**config.mk**
```make
export PLATFORM = asap7
export DESIGN_NAME = reg_file_dumper
export DESIGN_NICKNAME = d
export VERILOG_FILES = /design/src/rtl/reg_file_dumper.sv
export SDC_FILE = /design/constraint.sdc
export NUM_CORES = 1
export LEC_CHECK = 0
export ABC_AREA = 1
export BUFFER_PORTS_ARGS = -buffer_cell BUFx2_ASAP7_75t_R
export CAP_MARGIN = 20
export CORE_MARGIN = 1
export CORE_UTILIZATION = 55
export CORNER = WC
export DETAILED_ROUTE_END_ITERATION = 16
export GPL_TIMING_DRIVEN = 0
export PLACE_DENSITY = 0.8
export SETUP_SLACK_MARGIN = 10.0
export SKIP_LAST_GASP = 1
export SYNTH_ARGS = -nofsm -noshare
export SYNTH_HDL_FRONTEND = slang
export SYNTH_SLANG_ARGS = --single-unit
export TNS_END_PERCENT = 20
```
**constraint.sdc**
```tcl
# times in ps, capacitances in fF
create_clock -name clk_i -period 770 [get_ports clk_i]
set_clock_uncertainty 15 [all_clocks]
set_input_delay 77 -clock clk_i [delete_from_list [all_inputs] [get_ports clk_i]]
set_output_delay 77 -clock clk_i [all_outputs]
set_load 1 [all_outputs]
```
**src/rtl/reg_file_dumper.sv**
```systemverilog
// -----------------------------------------------------------------------------
// reg_file_dumper
//
// Purpose:
//   Read-side master that walks the processor register file through its two
//   combinational read ports, two registers per fetch. Each (index, value)
//   pair is streamed out over a valid/ready interface to a trace/debug sink.
//   The register file write port is never touched.
//
// Ports:
//   clk_i        clock, rising edge
//   rst_i        asynchronous, active-high reset
//   start_i      begin a dump (sampled only while idle)
//   abort_i      synchronous cancel, highest priority after reset
//   rd1_addr_o   read port 1 address (even register of the pair)
//   rd2_addr_o   read port 2 address (odd register of the pair)
//   rd1_data_i   read port 1 data (combinational from the register file)
//   rd2_data_i   read port 2 data (combinational from the register file)
//   out_valid_o  stream word valid
//   out_ready_i  sink ready
//   out_data_o   register value
//   out_index_o  register number of out_data_o
//   busy_o       high whenever a dump is in progress
//   done_o       one-cycle pulse when a dump completes
// -----------------------------------------------------------------------------
module reg_file_dumper #(
    parameter int DATA_WIDTH = 32,
    parameter int ADDR_WIDTH = 5,
    parameter int NUM_REGS   = 32,
    parameter int SKIP_ZERO  = 0
) (
    input  logic                  clk_i,
    input  logic                  rst_i,
    input  logic                  start_i,
    input  logic                  abort_i,
    output logic [ADDR_WIDTH-1:0] rd1_addr_o,
    output logic [ADDR_WIDTH-1:0] rd2_addr_o,
    input  logic [DATA_WIDTH-1:0] rd1_data_i,
    input  logic [DATA_WIDTH-1:0] rd2_data_i,
    output logic                  out_valid_o,
    input  logic                  out_ready_i,
    output logic [DATA_WIDTH-1:0] out_data_o,
    output logic [ADDR_WIDTH-1:0] out_index_o,
    output logic                  busy_o,
    output logic                  done_o
);

    typedef enum logic [2:0] {
        S_IDLE   = 3'd0,
        S_FETCH  = 3'd1,
        S_SEND0  = 3'd2,
        S_SEND1  = 3'd3,
        S_FINISH = 3'd4
    } state_t;

    // Pair counter k runs 0 .. NUM_REGS/2-1.
    localparam logic [ADDR_WIDTH-1:0] LAST_K = ADDR_WIDTH'(NUM_REGS / 2 - 1);

    state_t                  state_q,     state_d;
    logic [ADDR_WIDTH-1:0]   k_q,         k_d;
    logic [DATA_WIDTH-1:0]   buf0_q,      buf0_d;
    logic [DATA_WIDTH-1:0]   buf1_q,      buf1_d;
    logic [ADDR_WIDTH-1:0]   rd1_addr_q,  rd1_addr_d;
    logic [ADDR_WIDTH-1:0]   rd2_addr_q,  rd2_addr_d;
    logic                    out_valid_q, out_valid_d;
    logic [DATA_WIDTH-1:0]   out_data_q,  out_data_d;
    logic [ADDR_WIDTH-1:0]   out_index_q, out_index_d;
    logic                    busy_q,      busy_d;
    logic                    done_q,      done_d;

    // 2k and 2k+1 in ADDR_WIDTH bits; the parameter constraint keeps them
    // in range, so the dropped MSB of k is always zero.
    function automatic logic [ADDR_WIDTH-1:0] even_idx(input logic [ADDR_WIDTH-1:0] k);
        return k << 1;
    endfunction

    function automatic logic [ADDR_WIDTH-1:0] odd_idx(input logic [ADDR_WIDTH-1:0] k);
        return (k << 1) | ADDR_WIDTH'(1);
    endfunction

    // -------------------------------------------------------------------------
    // State register and registered outputs
    // -------------------------------------------------------------------------
    always_ff @(posedge clk_i or posedge rst_i) begin
        if (rst_i) begin
            state_q     <= S_IDLE;
            k_q         <= '0;
            buf0_q      <= '0;
            buf1_q      <= '0;
            rd1_addr_q  <= '0;
            rd2_addr_q  <= '0;
            out_valid_q <= 1'b0;
            out_data_q  <= '0;
            out_index_q <= '0;
            busy_q      <= 1'b0;
            done_q      <= 1'b0;
        end else begin
            state_q     <= state_d;
            k_q         <= k_d;
            buf0_q      <= buf0_d;
            buf1_q      <= buf1_d;
            rd1_addr_q  <= rd1_addr_d;
            rd2_addr_q  <= rd2_addr_d;
            out_valid_q <= out_valid_d;
            out_data_q  <= out_data_d;
            out_index_q <= out_index_d;
            busy_q      <= busy_d;
            done_q      <= done_d;
        end
    end

    // -------------------------------------------------------------------------
    // Next-state and next-output logic
    // -------------------------------------------------------------------------
    always_comb begin
        state_d     = state_q;
        k_d         = k_q;
        buf0_d      = buf0_q;
        buf1_d      = buf1_q;
        rd1_addr_d  = rd1_addr_q;
        rd2_addr_d  = rd2_addr_q;
        out_data_d  = out_data_q;
        out_index_d = out_index_q;
        out_valid_d = 1'b0;
        busy_d      = 1'b0;
        done_d      = 1'b0;

        unique case (state_q)
            S_IDLE: begin
                if (start_i) begin
                    k_d     = '0;
                    state_d = S_FETCH;
                end
            end
            S_FETCH: begin
                // Snapshot taken here; later register writes are not seen.
                buf0_d = rd1_data_i;
                buf1_d = rd2_data_i;
                if ((SKIP_ZERO != 0) && (k_q == '0)) begin
                    state_d = S_SEND1;
                end else begin
                    state_d = S_SEND0;
                end
            end
            S_SEND0: begin
                // out_valid_q is always high here, so ready alone completes
                // the handshake.
                if (out_ready_i) begin
                    state_d = S_SEND1;
                end
            end
            S_SEND1: begin
                if (out_ready_i) begin
                    if (k_q == LAST_K) begin
                        state_d = S_FINISH;
                    end else begin
                        k_d     = k_q + ADDR_WIDTH'(1);
                        state_d = S_FETCH;
                    end
                end
            end
            S_FINISH: begin
                state_d = S_IDLE;
            end
            default: begin
                state_d = S_IDLE;
            end
        endcase

        // Abort overrides everything, including a simultaneous handshake
        // (that word is still considered delivered by the sink).
        if (abort_i) begin
            state_d = S_IDLE;
            k_d     = '0;
        end

        // Outputs are decoded from the next state so they are valid in the
        // very cycle the state is entered.
        if (state_d == S_FETCH) begin
            rd1_addr_d = even_idx(k_d);
            rd2_addr_d = odd_idx(k_d);
        end
        if (state_d == S_SEND0) begin
            out_data_d  = buf0_d;
            out_index_d = even_idx(k_d);
        end
        if (state_d == S_SEND1) begin
            out_data_d  = buf1_d;
            out_index_d = odd_idx(k_d);
        end
        out_valid_d = (state_d == S_SEND0) || (state_d == S_SEND1);
        busy_d      = (state_d != S_IDLE);
        done_d      = (state_d == S_FINISH);
    end

    assign rd1_addr_o  = rd1_addr_q;
    assign rd2_addr_o  = rd2_addr_q;
    assign out_valid_o = out_valid_q;
    assign out_data_o  = out_data_q;
    assign out_index_o = out_index_q;
    assign busy_o      = busy_q;
    assign done_o      = done_q;

endmodule

```
-- After elaboration in Yosys (flattened, before gate mapping)
Cells that the tools add are included.
- register bits after elaboration: 121
- input port bits: 69
- output and inout bits: 50
- word-level logic and storage cells: 47
- add/sub/neg operators: 1
- equal/unequal tests: 11
- mux-type cells: 17
- reduce and logical (&&, ||, !) cells: 6
- operators with widths (kind ; number):
    32-bit two-way mux ; 4
    5-bit two-way mux ; 6
    3-bit two-way mux ; 5
    3-bit by 2-bit equality test with 1-bit output (second input constant) ; 4
    3-bit one-hot mux with 4 select lines ; 1
    5-bit one-hot mux with 2 select lines ; 1
    3-bit != test (second input constant) ; 3
    3-bit by 1-bit equality test with 1-bit output (second input constant) ; 2
    3-bit nonzero test ; 2
    5-bit by 1-bit adder with 5-bit output (second input constant) ; 1
    5-bit by 4-bit equality test with 1-bit output (second input constant) ; 1
    4-bit AND reduction ; 1
    3-bit equality test (second input constant) ; 1
    3-bit zero test ; 1
    2-bit nonzero test ; 1
    1-bit logical OR ; 1

-- Longest topological paths before layout
Gate-level depths: netlist (run 1).
- depth after elaboration: 8
- mapped depth: 10
- gate-level depth less buffers: 8

-- Least setup slack after synthesis (run 1)
Ideal clock, no wire load.
- kind: register -> register
- from: register done_o (netlist name)
- to: register out_data_q[26] (netlist: out_data_o[26])
- library setup time: 37.1 ps
- data arrival time: 374.1 ps
- required time: 717.9 ps
- slack: 343.8 ps
- stages on the path, launching flop included: 9
- buffers on the path: 1
- period minus slack after synthesis: 426.2 ps
- cell sequence: DFFASRHQNx1 -> NAND2x1 -> INVx1 -> NAND2x1 -> NOR2x2 -> INVx2 -> BUFx3 -> AOI21x1 -> AOI21x1
- RTL lines (element ; line ; text):
    to (signal assigned) ; 105 ; out_data_q <= out_data_d;
    to (decl) ; 66 ; logic [DATA_WIDTH-1:0] out_data_q, out_data_d;

==> results of run 1 <==
cells by family (layout without fill, tap and decap cells):
logic type | Yosys count | after routing | share of synthesized area, %
XOR/XNOR | 1 | 1 | 0.183
other | 2 | 116 | 0.0996
flip-flops | 115 | 115 | 49.6
buffers and inverters | 104 | 333 | 8.47
AND/OR/NAND/NOR | 215 | 215 | 22.4
AO/OA/AOI/OAI | 154 | 154 | 19.2
metal layers:
| metal | wire (um) | GRT usage (%) |
|---|---|---|
| M7 | 0 | 0 |
| M6 | 0 | 0 |
| M3 | 887 | 21.5 |
| M5 | 78 | 3.55 |
| M2 | 627 | 24.3 |
| M4 | 204 | 3.78 |
sequential cells by signal, indices dropped and copies added, names as in the netlist:
signal	flops
out_index_o	5
out_data_o	32
rd2_addr_o	5
buf1_q	32
buf0_q	32
state_q	2
busy_o	1
done_o	1
k_q	5
where the power goes:
part / leakage [nW] / internal, mW / switching, mW
clock network: 104 / 0.106 / 0.0528
logic: 739 / 0.0806 / 0.107
registers: 270 / 0.192 / 0.0159
layout make-up:
| type | count | share of cell area [%] |
|---|---|---|
| Tap cell | 92 | 2.32 |
| Inverter | 64 | 2.55 |
| Clock buffer | 31 | 4.51 |
| Clock inverter | 1 | 0.0630 |
| Tie cell | 116 | 4.39 |
| Buffer | 40 | 3.92 |
| Timing Repair Buffer | 197 | 12.8 |
| Multi-Input combinational cell | 370 | 31.7 |
| Sequential cell | 115 | 37.7 |
placed cells by master (no fill, tap or decap):
| cell | n |
|---|---|
| BUFx6f | 14 |
| BUFx16f | 2 |
| INVx2 | 4 |
| OAI21x1 | 44 |
| AOI21x1 | 72 |
| NOR2x2 | 2 |
| BUFx12f | 2 |
| DFFASRHQNx1 | 115 |
| AO21x1 | 35 |
| INVx3 | 1 |
| OR3x1 | 1 |
| BUFx8 | 3 |
| INVx4 | 2 |
| XOR2x2 | 1 |
| BUFx2 | 215 |
| INVx1 | 58 |
| NAND3x1 | 2 |
| OR2x2 | 1 |
| BUFx10 | 20 |
| AND2x2 | 4 |
| BUFx4 | 1 |
| AND3x1 | 1 |
| TIEHIx1 | 115 |
| TIELOx1 | 1 |
| NOR2x1 | 49 |
| BUFx3 | 9 |
| NAND2x2 | 10 |
| NAND2x1 | 145 |
| BUFx4f | 2 |
| OA21x2 | 3 |
worst register-to-register path, stage delays in order, from the launching register on:
cell	delay, ps
DFFASRHQNx1	130
NAND2x1	56
INVx1	24
NAND2x1	28
NOR2x2	29
INVx2	38
BUFx3	65
AOI21x1	29
AOI21x1	21
what timing repair did:
item / in CTS / in global routing
hold buffers: 72 / 7
endpoints found under the hold margin: 102 / 7
setup endpoints to repair: 0 / 0
worst min path at each step:
| stage | from | end | slack, ps | cells past startpoint |
|---|---|---|---|---|
| after CTS | rd1_data_i[6] | buf0_q[6] | 0.5 | 4 |
| after global routing | rd2_data_i[4] | buf1_q[4] | 0.3 | 4 |
| after floorplan | buf0_q[0] | buf0_q[0] | 62 | 1 |
| final | rst_i | buf0_q[12] | 3 | 3 |
| after global placement | buf0_q[2] | buf0_q[2] | 65 | 1 |
| after detailed placement | buf0_q[17] | buf0_q[17] | 65 | 1 |
==> impl_results.md, run 1 <==
- Status: finished, final reports clean
- Syn Inst Count: 591
- Netlist cell types: 25
- Root buf cell: BUFx4
- R2R Setup Slk: 300 ps
- Layout Utilization: 74.0%
- Unrepaired setup endpoints after global routing: false
- Path length in cells of the critical path: 8
- Antenna Nets Post-Route: 0
- CP endpoint: out_data_o[9]
- Area of the multi-input gates: 36.7 um^2
- CP bufs+invs: 3
- Final hold slack: 3.48 ps
- Setup crit end kind: flip-flop
- Largest net degree at the start of global routing: 42
- # IOs: 119
- First-pass GRT wire length: 2950 um
- DP Wirelength: 1270 um
- I/O Buffers: 116
- Vias per cell: 6.09
- Min-delay worst type: in -> async
- Slowest CP cell: DFFASRHQNx1
- CP cell instances: NAND2x1, INVx1, NAND2x1, NOR2x2, INVx2, BUFx3, AOI21x1, AOI21x1
- Number of setup buffers added after CTS: 0
- # DRC: 0
- Top post-synthesis cells by count: 145 x NAND2x1, 115 x DFFASRHQNx1, 72 x AOI21x1
- Fin area: 116 um^2
- Setup TNS: 0 ps
- Worst setup path start: done_o
- GRT overflow: 0
- CTS max path bufs: 2
- Most frequent cell after synthesis: NAND2x1
- # resized after CTS: 0
- Final hold vios: 0
- Critical path class: reg -> reg
- Area grow syn2layout: 31.7%
- Cell Area, Synth: 87.8 um^2
- Post-Route WL: 1800 um
- Max Transition Viols Final: 0
- Max-cap violations: 0
- Avg Inst Size Synth: 0.149 um^2
- Die area: 214 um^2
- Clk slew on worst S/H paths: 20 ps
- Die W: 14.6 um
- Total CTS buffers: 17
- Vias in the first global route: 6155
- Routed WL per cell: 1.75 um
- Synth warn: 1
- DRT Pass-1 Iters: 4
- Critical Path AT: 540 ps
- Final worst-path cycle share: 61.1%
- Post-route setup slack: 300 ps
- Crit-path leading delay family: flip-flops
- CP max FO: 10
- Share of flip-flops with an asynchronous set or reset: 100%
- Worst-Skew Late Latency: 121 ps
- Initial Util: 56.2%
- N_diodes: 0
- Leakage Power: 1110 nW
- DR vias: 6247
- Ranking of synthesized cells by area: DFFASRHQNx1 50%, NAND2x1 14%, AOI21x1 9.6%
- Largest area contributor in the netlist: DFFASRHQNx1
- Post-synthesis sequential area ratio: 49.6%
- Share of the synthesized area in the top cell type: 49.6%
- Post-DP Area: 105 um^2
- CTS sink cnt: 115
- GRT Total Usage: 10.8%
- Maximum level of the CTS H-tree: 4
- FF-to-FF path depth: 8
- PwrDens: 4800 nW/um^2
- Slew margin rel.: 52.8%
- Max Clk Rate: 2130 MHz
- Placement Rows: 46
- Post-Place Worst Slack: 304 ps
- Final setup violation count: 0
- Fillers: 750
- Nets: 990
- Critical path launch point type: flip-flop
- Share of cells above drive strength 1: 31.7%
- Starting DRT DRC Count: 111
- Worst r2r src: done_o
- Die Y: 14.6 um
- Final min period: 470 ps
- Routability-driven placement congestion ratio: 0.568
- Design Power: 0.556 mW
- Max VDD drop: 1710 uV
- Slew @ Worst Pin: 151 ps
- TritonCTS clock tree: done
- R2R Path End: out_data_o[9]
- Crit path largest cell delay: 130 ps
- Non-Filler Instances: 1026
- Post-Place Cells: 915
- Required @ worst endpoint: 839 ps
- Synth Register Bits: 115
- Post-synth top flop: DFFASRHQNx1
- Core ar.: 156 um^2
- Register area: 43.6 um^2
No activity file was read; power rests on OpenSTA's default activity.
==> inputs of run 2 (changes only) <==
Clock period 770 ps to 480 ps, I/O delays scaled along.
==> run 2 against run 1 <==
Effect of this change: power grew 65%; first-iteration DRC count decreased by 3.6%; sequential cell count unchanged; design area is 7.4% higher; die area unchanged; utilization up 5.5 points; critical path depth is 1 lower; non-clock buffer count increased by 112; clock-buffer cell count decreased by 4; worst setup slack got worse by 270 ps; final cell count is 11% higher.
==> impl_results.md, run 2 (same netlist as run 1, synthesis figures left out) <==
- Die W: 14.6 um (unchanged)
- Total CTS buffers: 17 (unchanged)
- CTS max path bufs: 2 (unchanged)
- Antenna Nets Post-Route: 0 (unchanged)
- Clk slew on worst S/H paths: 21 ps (was 20 ps)
- CP max FO: 10 (unchanged)
- CTS sink cnt: 115 (unchanged)
- Maximum level of the CTS H-tree: 4 (unchanged)
- Fillers: 705 (was 750)
- Internal power: 0.619 mW (was 0.378 mW)
- N_diodes: 0 (unchanged)
- Combinational Power Share: 34.7% (was 34.0%)
- Routability-driven placement congestion ratio: 0.563 (was 0.568)
- Area grow syn2layout: 41.4% (was 31.7%)
- Setup TNS: 0 ps (unchanged)
- Design Power: 0.915 mW (was 0.556 mW)
- Largest net degree at the start of global routing: 46 (was 42)
- # IOs: 119 (unchanged)
- GRT overflow: 0 (unchanged)
- Final min period: 453 ps (was 470 ps)
- Routed WL per cell: 1.70 um (was 1.75 um)
- Max VDD drop: 2930 uV (was 1710 uV)
- DR WL M4: 226 um (was 204 um)
- Leakage Power: 1250 nW (was 1110 nW)
- DR vias: 6771 (was 6247)
- Die area: 214 um^2 (unchanged)
- # DRC: 0 (unchanged)
- Initial Util: 56.2% (unchanged)
- Wl on M2: 657 um (was 627 um)
- Placement Rows: 46 (unchanged)
- Sw frac: 32.2% (was 31.7%)
- Status: finished, final reports clean (unchanged)
- Part of the power in registers: 36.5% (was 37.5%)
- Area of the multi-input gates: 36.7 um^2 (unchanged)
- Vias in the first global route: 6799 (was 6155)
- Vias per cell: 5.95 (was 6.09)
- Final worst-path cycle share: 94.4% (was 61.1%)
- TritonCTS clock tree: done (unchanged)
- Starting DRT DRC Count: 107 (was 111)
- Critical path class: reg -> reg (unchanged)
- Unrepaired setup endpoints after global routing: false (unchanged)
- Max-cap violations: 0 (unchanged)
- Max Transition Viols Final: 0 (unchanged)
- Final setup violation count: 0 (unchanged)
- Setup crit end kind: flip-flop (unchanged)
- Commonest non-fill, non-tap cell in the layout: BUFx2 (unchanged)
- Slew margin rel.: 23.5% (was 52.8%)
- Required @ worst endpoint: 551 ps (was 839 ps)
- Critical path launch point type: flip-flop (unchanged)
- Root buf cell: BUFx4 (unchanged)
- DP Wirelength: 1270 um (about the same)
- Die Y: 14.6 um (unchanged)
- Critical Path AT: 524 ps (was 540 ps)
- GRT Total Usage: 11.5% (was 10.8%)
- Min-delay worst type: in -> reg (was in -> async)
- Core ar.: 156 um^2 (unchanged)
- # resized after CTS: 0 (unchanged)
- Register area: 43.6 um^2 (unchanged)
- Final hold vios: 0 (unchanged)
- Share of cells above drive strength 1: 39.0% (was 31.7%)
- WL M3: 993 um (was 887 um)
- Worst-Skew Late Latency: 121 ps (about the same)
- First-pass GRT wire length: 3170 um (was 2950 um)
- PwrDens: 7360 nW/um^2 (was 4800 nW/um^2)
- Slew @ Worst Pin: 245 ps (was 151 ps)
- I/O Buffers: 116 (unchanged)
- Switching pwr: 0.294 mW (was 0.176 mW)
- Clk pwr share: 28.7% (was 28.6%)
- Nets: 1102 (was 990)
- Max Clk Rate: 2210 MHz (was 2130 MHz)
- Post-Route WL: 1940 um (was 1800 um)
- Commonest non-fill, non-tap cells in the layout: 321 x BUFx2, 145 x NAND2x1, 115 x DFFASRHQNx1, 115 x TIEHIx1, 72 x AOI21x1 (was 215 x BUFx2, 145 x NAND2x1, 115 x DFFASRHQNx1, 115 x TIEHIx1, 72 x AOI21x1)
- DRT Pass-1 Iters: 4 (unchanged)
-- run 2: cell types whose count changed in the layout (fill, tap and decap cells not counted), sizes merged --
cell  change
INV       +4
BUF     +108
-- run 2: timing repair --
action / CTS / global route
setup buffers: 0 / 2
hold endpoints to repair: 134 / 4
hold buffers: 185 / 4
endpoints found under the setup margin: 0 / 31
-- run 2: power by group through the flow --
stage	logic (mW)	clock network, mW	registers (mW)
final	0.318	0.263	0.334
after global routing	0.335	0.272	0.337
after CTS	0.316	0.265	0.334
after detailed placement	0.293	0	0.338
after global placement	0.287	0	0.337
after floorplan	0.223	0	0.335
-- run 2: worst max-delay path, cell delays in order, from the launching register on --
cell	delay [ps]
DFFASRHQNx1	118
NOR2x1	43
NAND2x1	37
OAI21x1	33
NAND2x2	54
BUFx3	64
AOI21x1	25
AOI21x1	23
-- run 2: metrics by stage --
step | setup slack, ps | hold slack [ps] | instances | util [%] | instance area (um^2)
2_1_floorplan | 53.8 | 41.0 | 705 | - | 92.8
3_3_place_gp | 18.3 | 64.5 | 913 | 66.5 | 104
3_5_place_dp | 14.8 | 65.1 | 915 | 67.0 | 105
4_1_cts | 11.5 | 0.202 | 1132 | 79.2 | 124
5_1_grt | 9.92 | 0.111 | 1138 | 79.5 | 124
6_report | 27.0 | 3.82 | 1138 | 79.5 | 124
-- run 2: cell type report --
type / instances / area share [%]
buffer: 40 / 3.65
clock buffer: 27 / 4.07
inverter: 64 / 2.38
tap: 92 / 2.16
timing repair buffer: 309 / 18.7
multi-input combinational: 370 / 29.6
clock inverter: 5 / 0.317
tie: 116 / 4.08
sequential: 115 / 35.1
-- run 2: worst paths after layout --
check                                   start              to  slack [ps]  cells after the start
worst min-delay path            rd2_data_i[9]       buf1_q[9]           4                      5
worst max register to register         k_q[1]  out_data_o[17]          27                      7
worst min register to register     buf0_q[24]      buf0_q[24]          65                      1
min in group asynchronous               rst_i      buf0_q[17]           9                      5
worst max-delay path                   k_q[1]  out_data_o[17]          27                      7
max in group asynchronous               rst_i   out_data_o[5]         316                      5
-- run 2: metal layers --
layer  up-vias  global-route usage [%]  share of wire (%)
M6           0                       0                  0
M7           -                       0                  0
M4          67                    4.30                 12
M5           0                    3.37                3.2
M1        2604                       -                  -
M2        3670                    25.0                 34
M3         430                    23.8                 51
==> inputs of run 3 (changes only) <==
Settings changed: CORE_ASPECT_RATIO set to 0.6.
==> run 3 against run 2 <==
Effect of this change: maximum frequency down 1.4%; global-route usage up 0.20 points; clock-buffer cell count down 10; largest cell class unchanged.
==> impl_results.md, run 3 (same netlist as run 1, synthesis figures left out) <==
- Status: finished, final reports clean (unchanged)
- Final setup violation count: 0 (unchanged)
- Post-DP Area: 104 um^2 (was 105 um^2)
- Antenna Nets Post-Route: 0 (unchanged)
- DR WL M4: 214 um (was 226 um)
- Critical path class: reg -> reg (unchanged)
- Die Y: 11.8 um (was 14.6 um)
- Largest net degree at the start of global routing: 41 (was 46)
- Core ar.: 154 um^2 (was 156 um^2)
- Critical Path AT: 535 ps (was 524 ps)
- Max-cap violations: 0 (unchanged)
- Post-route setup slack: 20.6 ps (was 27.0 ps)
- Die area: 216 um^2 (was 214 um^2)
- Post-Place Worst Slack: 20.4 ps (was 14.8 ps)
- Leakage Power: 1250 nW (about the same)
- Wl on M2: 744 um (was 657 um)
- Area of the multi-input gates: 36.7 um^2 (unchanged)
- # DRC: 0 (unchanged)
- DRT Pass-1 Iters: 4 (unchanged)
- Required @ worst endpoint: 555 ps (was 551 ps)
- First-pass GRT wire length: 3270 um (was 3170 um)
- Nets: 1112 (was 1102)
- N_diodes: 0 (unchanged)
- DR vias: 7004 (was 6771)
- Area grow syn2layout: 41.7% (was 41.4%)
- Max VDD drop: 4050 uV (was 2930 uV)
- Starting DRT DRC Count: 170 (was 107)
- Max Transition Viols Final: 0 (unchanged)
- Critical path launch point type: flip-flop (unchanged)
- Clk slew on worst S/H paths: 22 ps (was 21 ps)
- Commonest non-fill, non-tap cells in the layout: 327 x BUFx2, 145 x NAND2x1, 115 x DFFASRHQNx1, 115 x TIEHIx1, 72 x AOI21x1 (was 321 x BUFx2, 145 x NAND2x1, 115 x DFFASRHQNx1, 115 x TIEHIx1, 72 x AOI21x1)
- Layout Utilization: 81.0% (was 79.5%)
- Share of cells above drive strength 1: 39.6% (was 39.0%)
- Maximum level of the CTS H-tree: 4 (unchanged)
- Total CTS buffers: 17 (unchanged)
- CTS max path bufs: 2 (unchanged)
- Post-Place Cells: 893 (was 915)
- Max Clk Rate: 2180 MHz (was 2210 MHz)
- DP Wirelength: 1320 um (was 1270 um)
- # IOs: 119 (unchanged)
- Root buf cell: BUFx4 (unchanged)
- Routability-driven placement congestion ratio: 0.542 (was 0.563)
- CTS sink cnt: 115 (unchanged)
- Non-Filler Instances: 1126 (was 1138)
- Register area: 43.6 um^2 (unchanged)
- Routed WL per cell: 1.80 um (was 1.70 um)
- Final hold vios: 0 (unchanged)
- Vias per cell: 6.22 (was 5.95)
- Final worst-path cycle share: 95.7% (was 94.4%)
- PwrDens: 7200 nW/um^2 (was 7360 nW/um^2)
- Initial Util: 57.2% (was 56.2%)
- CP max FO: 10 (unchanged)
- Commonest non-fill, non-tap cell in the layout: BUFx2 (unchanged)
- TritonCTS clock tree: done (unchanged)
- Design Power: 0.896 mW (was 0.915 mW)
- Unrepaired setup endpoints after global routing: false (unchanged)
- Slew margin rel.: 66.8% (was 23.5%)
- Min-delay worst type: in -> reg (unchanged)
- Setup crit end kind: flip-flop (unchanged)
- Final hold slack: 2.23 ps (was 3.82 ps)
- Final min period: 459 ps (was 453 ps)
- Worst-Skew Late Latency: 124 ps (was 121 ps)
- Slew @ Worst Pin: 106 ps (was 245 ps)
- I/O Buffers: 116 (unchanged)
- GRT Total Usage: 11.7% (was 11.5%)
- Placement Rows: 35 (was 46)
- WL M3: 991 um (was 993 um)
- Post-Route WL: 2020 um (was 1940 um)
- Setup TNS: 0 ps (unchanged)
- Fin area: 124 um^2 (about the same)
- Vias in the first global route: 6791 (was 6799)
- GRT overflow: 0 (unchanged)
- Fillers: 690 (was 705)
- Die W: 18.3 um (was 14.6 um)
run 3: cell types whose count changed in the layout (fill, tap and decap cells not counted), sizes merged:
| cell | before | now |
|---|---|---|
| INV | 69 | 75 |
| CKINVDC | 0 | 4 |
run 3: layout make-up:
class	count	area share, %
flip-flops and latches	115	35.0
multi-input cells	370	29.5
repair buffers	319	19.2
tie cells	116	4.08
plain buffers	40	3.64
clock buffers	17	2.71
inverters	64	2.38
clock inverters	15	1.87
well taps	70	1.64
run 3: per-layer routing:
layer  GRT usage (%)  vias to the layer above  part of all wire, %
M2              27.3                     3826                   37
M6                 0                        0                    0
M3              23.4                      473                   49
M7                 0                        -                    0
M4              3.47                       81                   11
M1                 -                     2624                    -
M5              3.40                        0                  3.6
run 3: path summary, 6_finish.rpt:
check | startpoint | end | slack (ps) | cells past startpoint
setup / recovery | done_o | out_data_o[6] | 21 | 10
hold / removal | rd1_data_i[21] | buf0_q[21] | 2 | 5
setup reg to reg | done_o | out_data_o[6] | 21 | 10
hold reg to reg | buf0_q[23] | buf0_q[23] | 65 | 1
max in group asynchronous | rst_i | out_data_o[17] | 348 | 6
min in group asynchronous | rst_i | buf0_q[8] | 33 | 6
run 3: where the power goes:
| group | switching [mW] | total [mW] | internal, mW |
|---|---|---|---|
| clock | 0.112 | 0.242 | 0.130 |
| sequential | 0.0262 | 0.334 | 0.308 |
| combinational | 0.179 | 0.320 | 0.140 |
| total | 0.317 | 0.896 | 0.577 |
run 3: timing repair:
item | in CTS | in global routing
hold buffers | 187 | 9
endpoints found under the setup margin | 0 | 29
hold endpoints to repair | 139 | 10
setup buffers | 0 | 5
run 3: critical path: stages, from the launching register on:
cell,delay [ps]
DFFASRHQNx1,109
BUFx3,44
AND3x1,43
BUFx6f,35
BUFx12f,33
BUFx12f,34
NAND2x2,14
BUFx2,31
OAI21x1,16
NAND2x1,22
AOI21x1,19
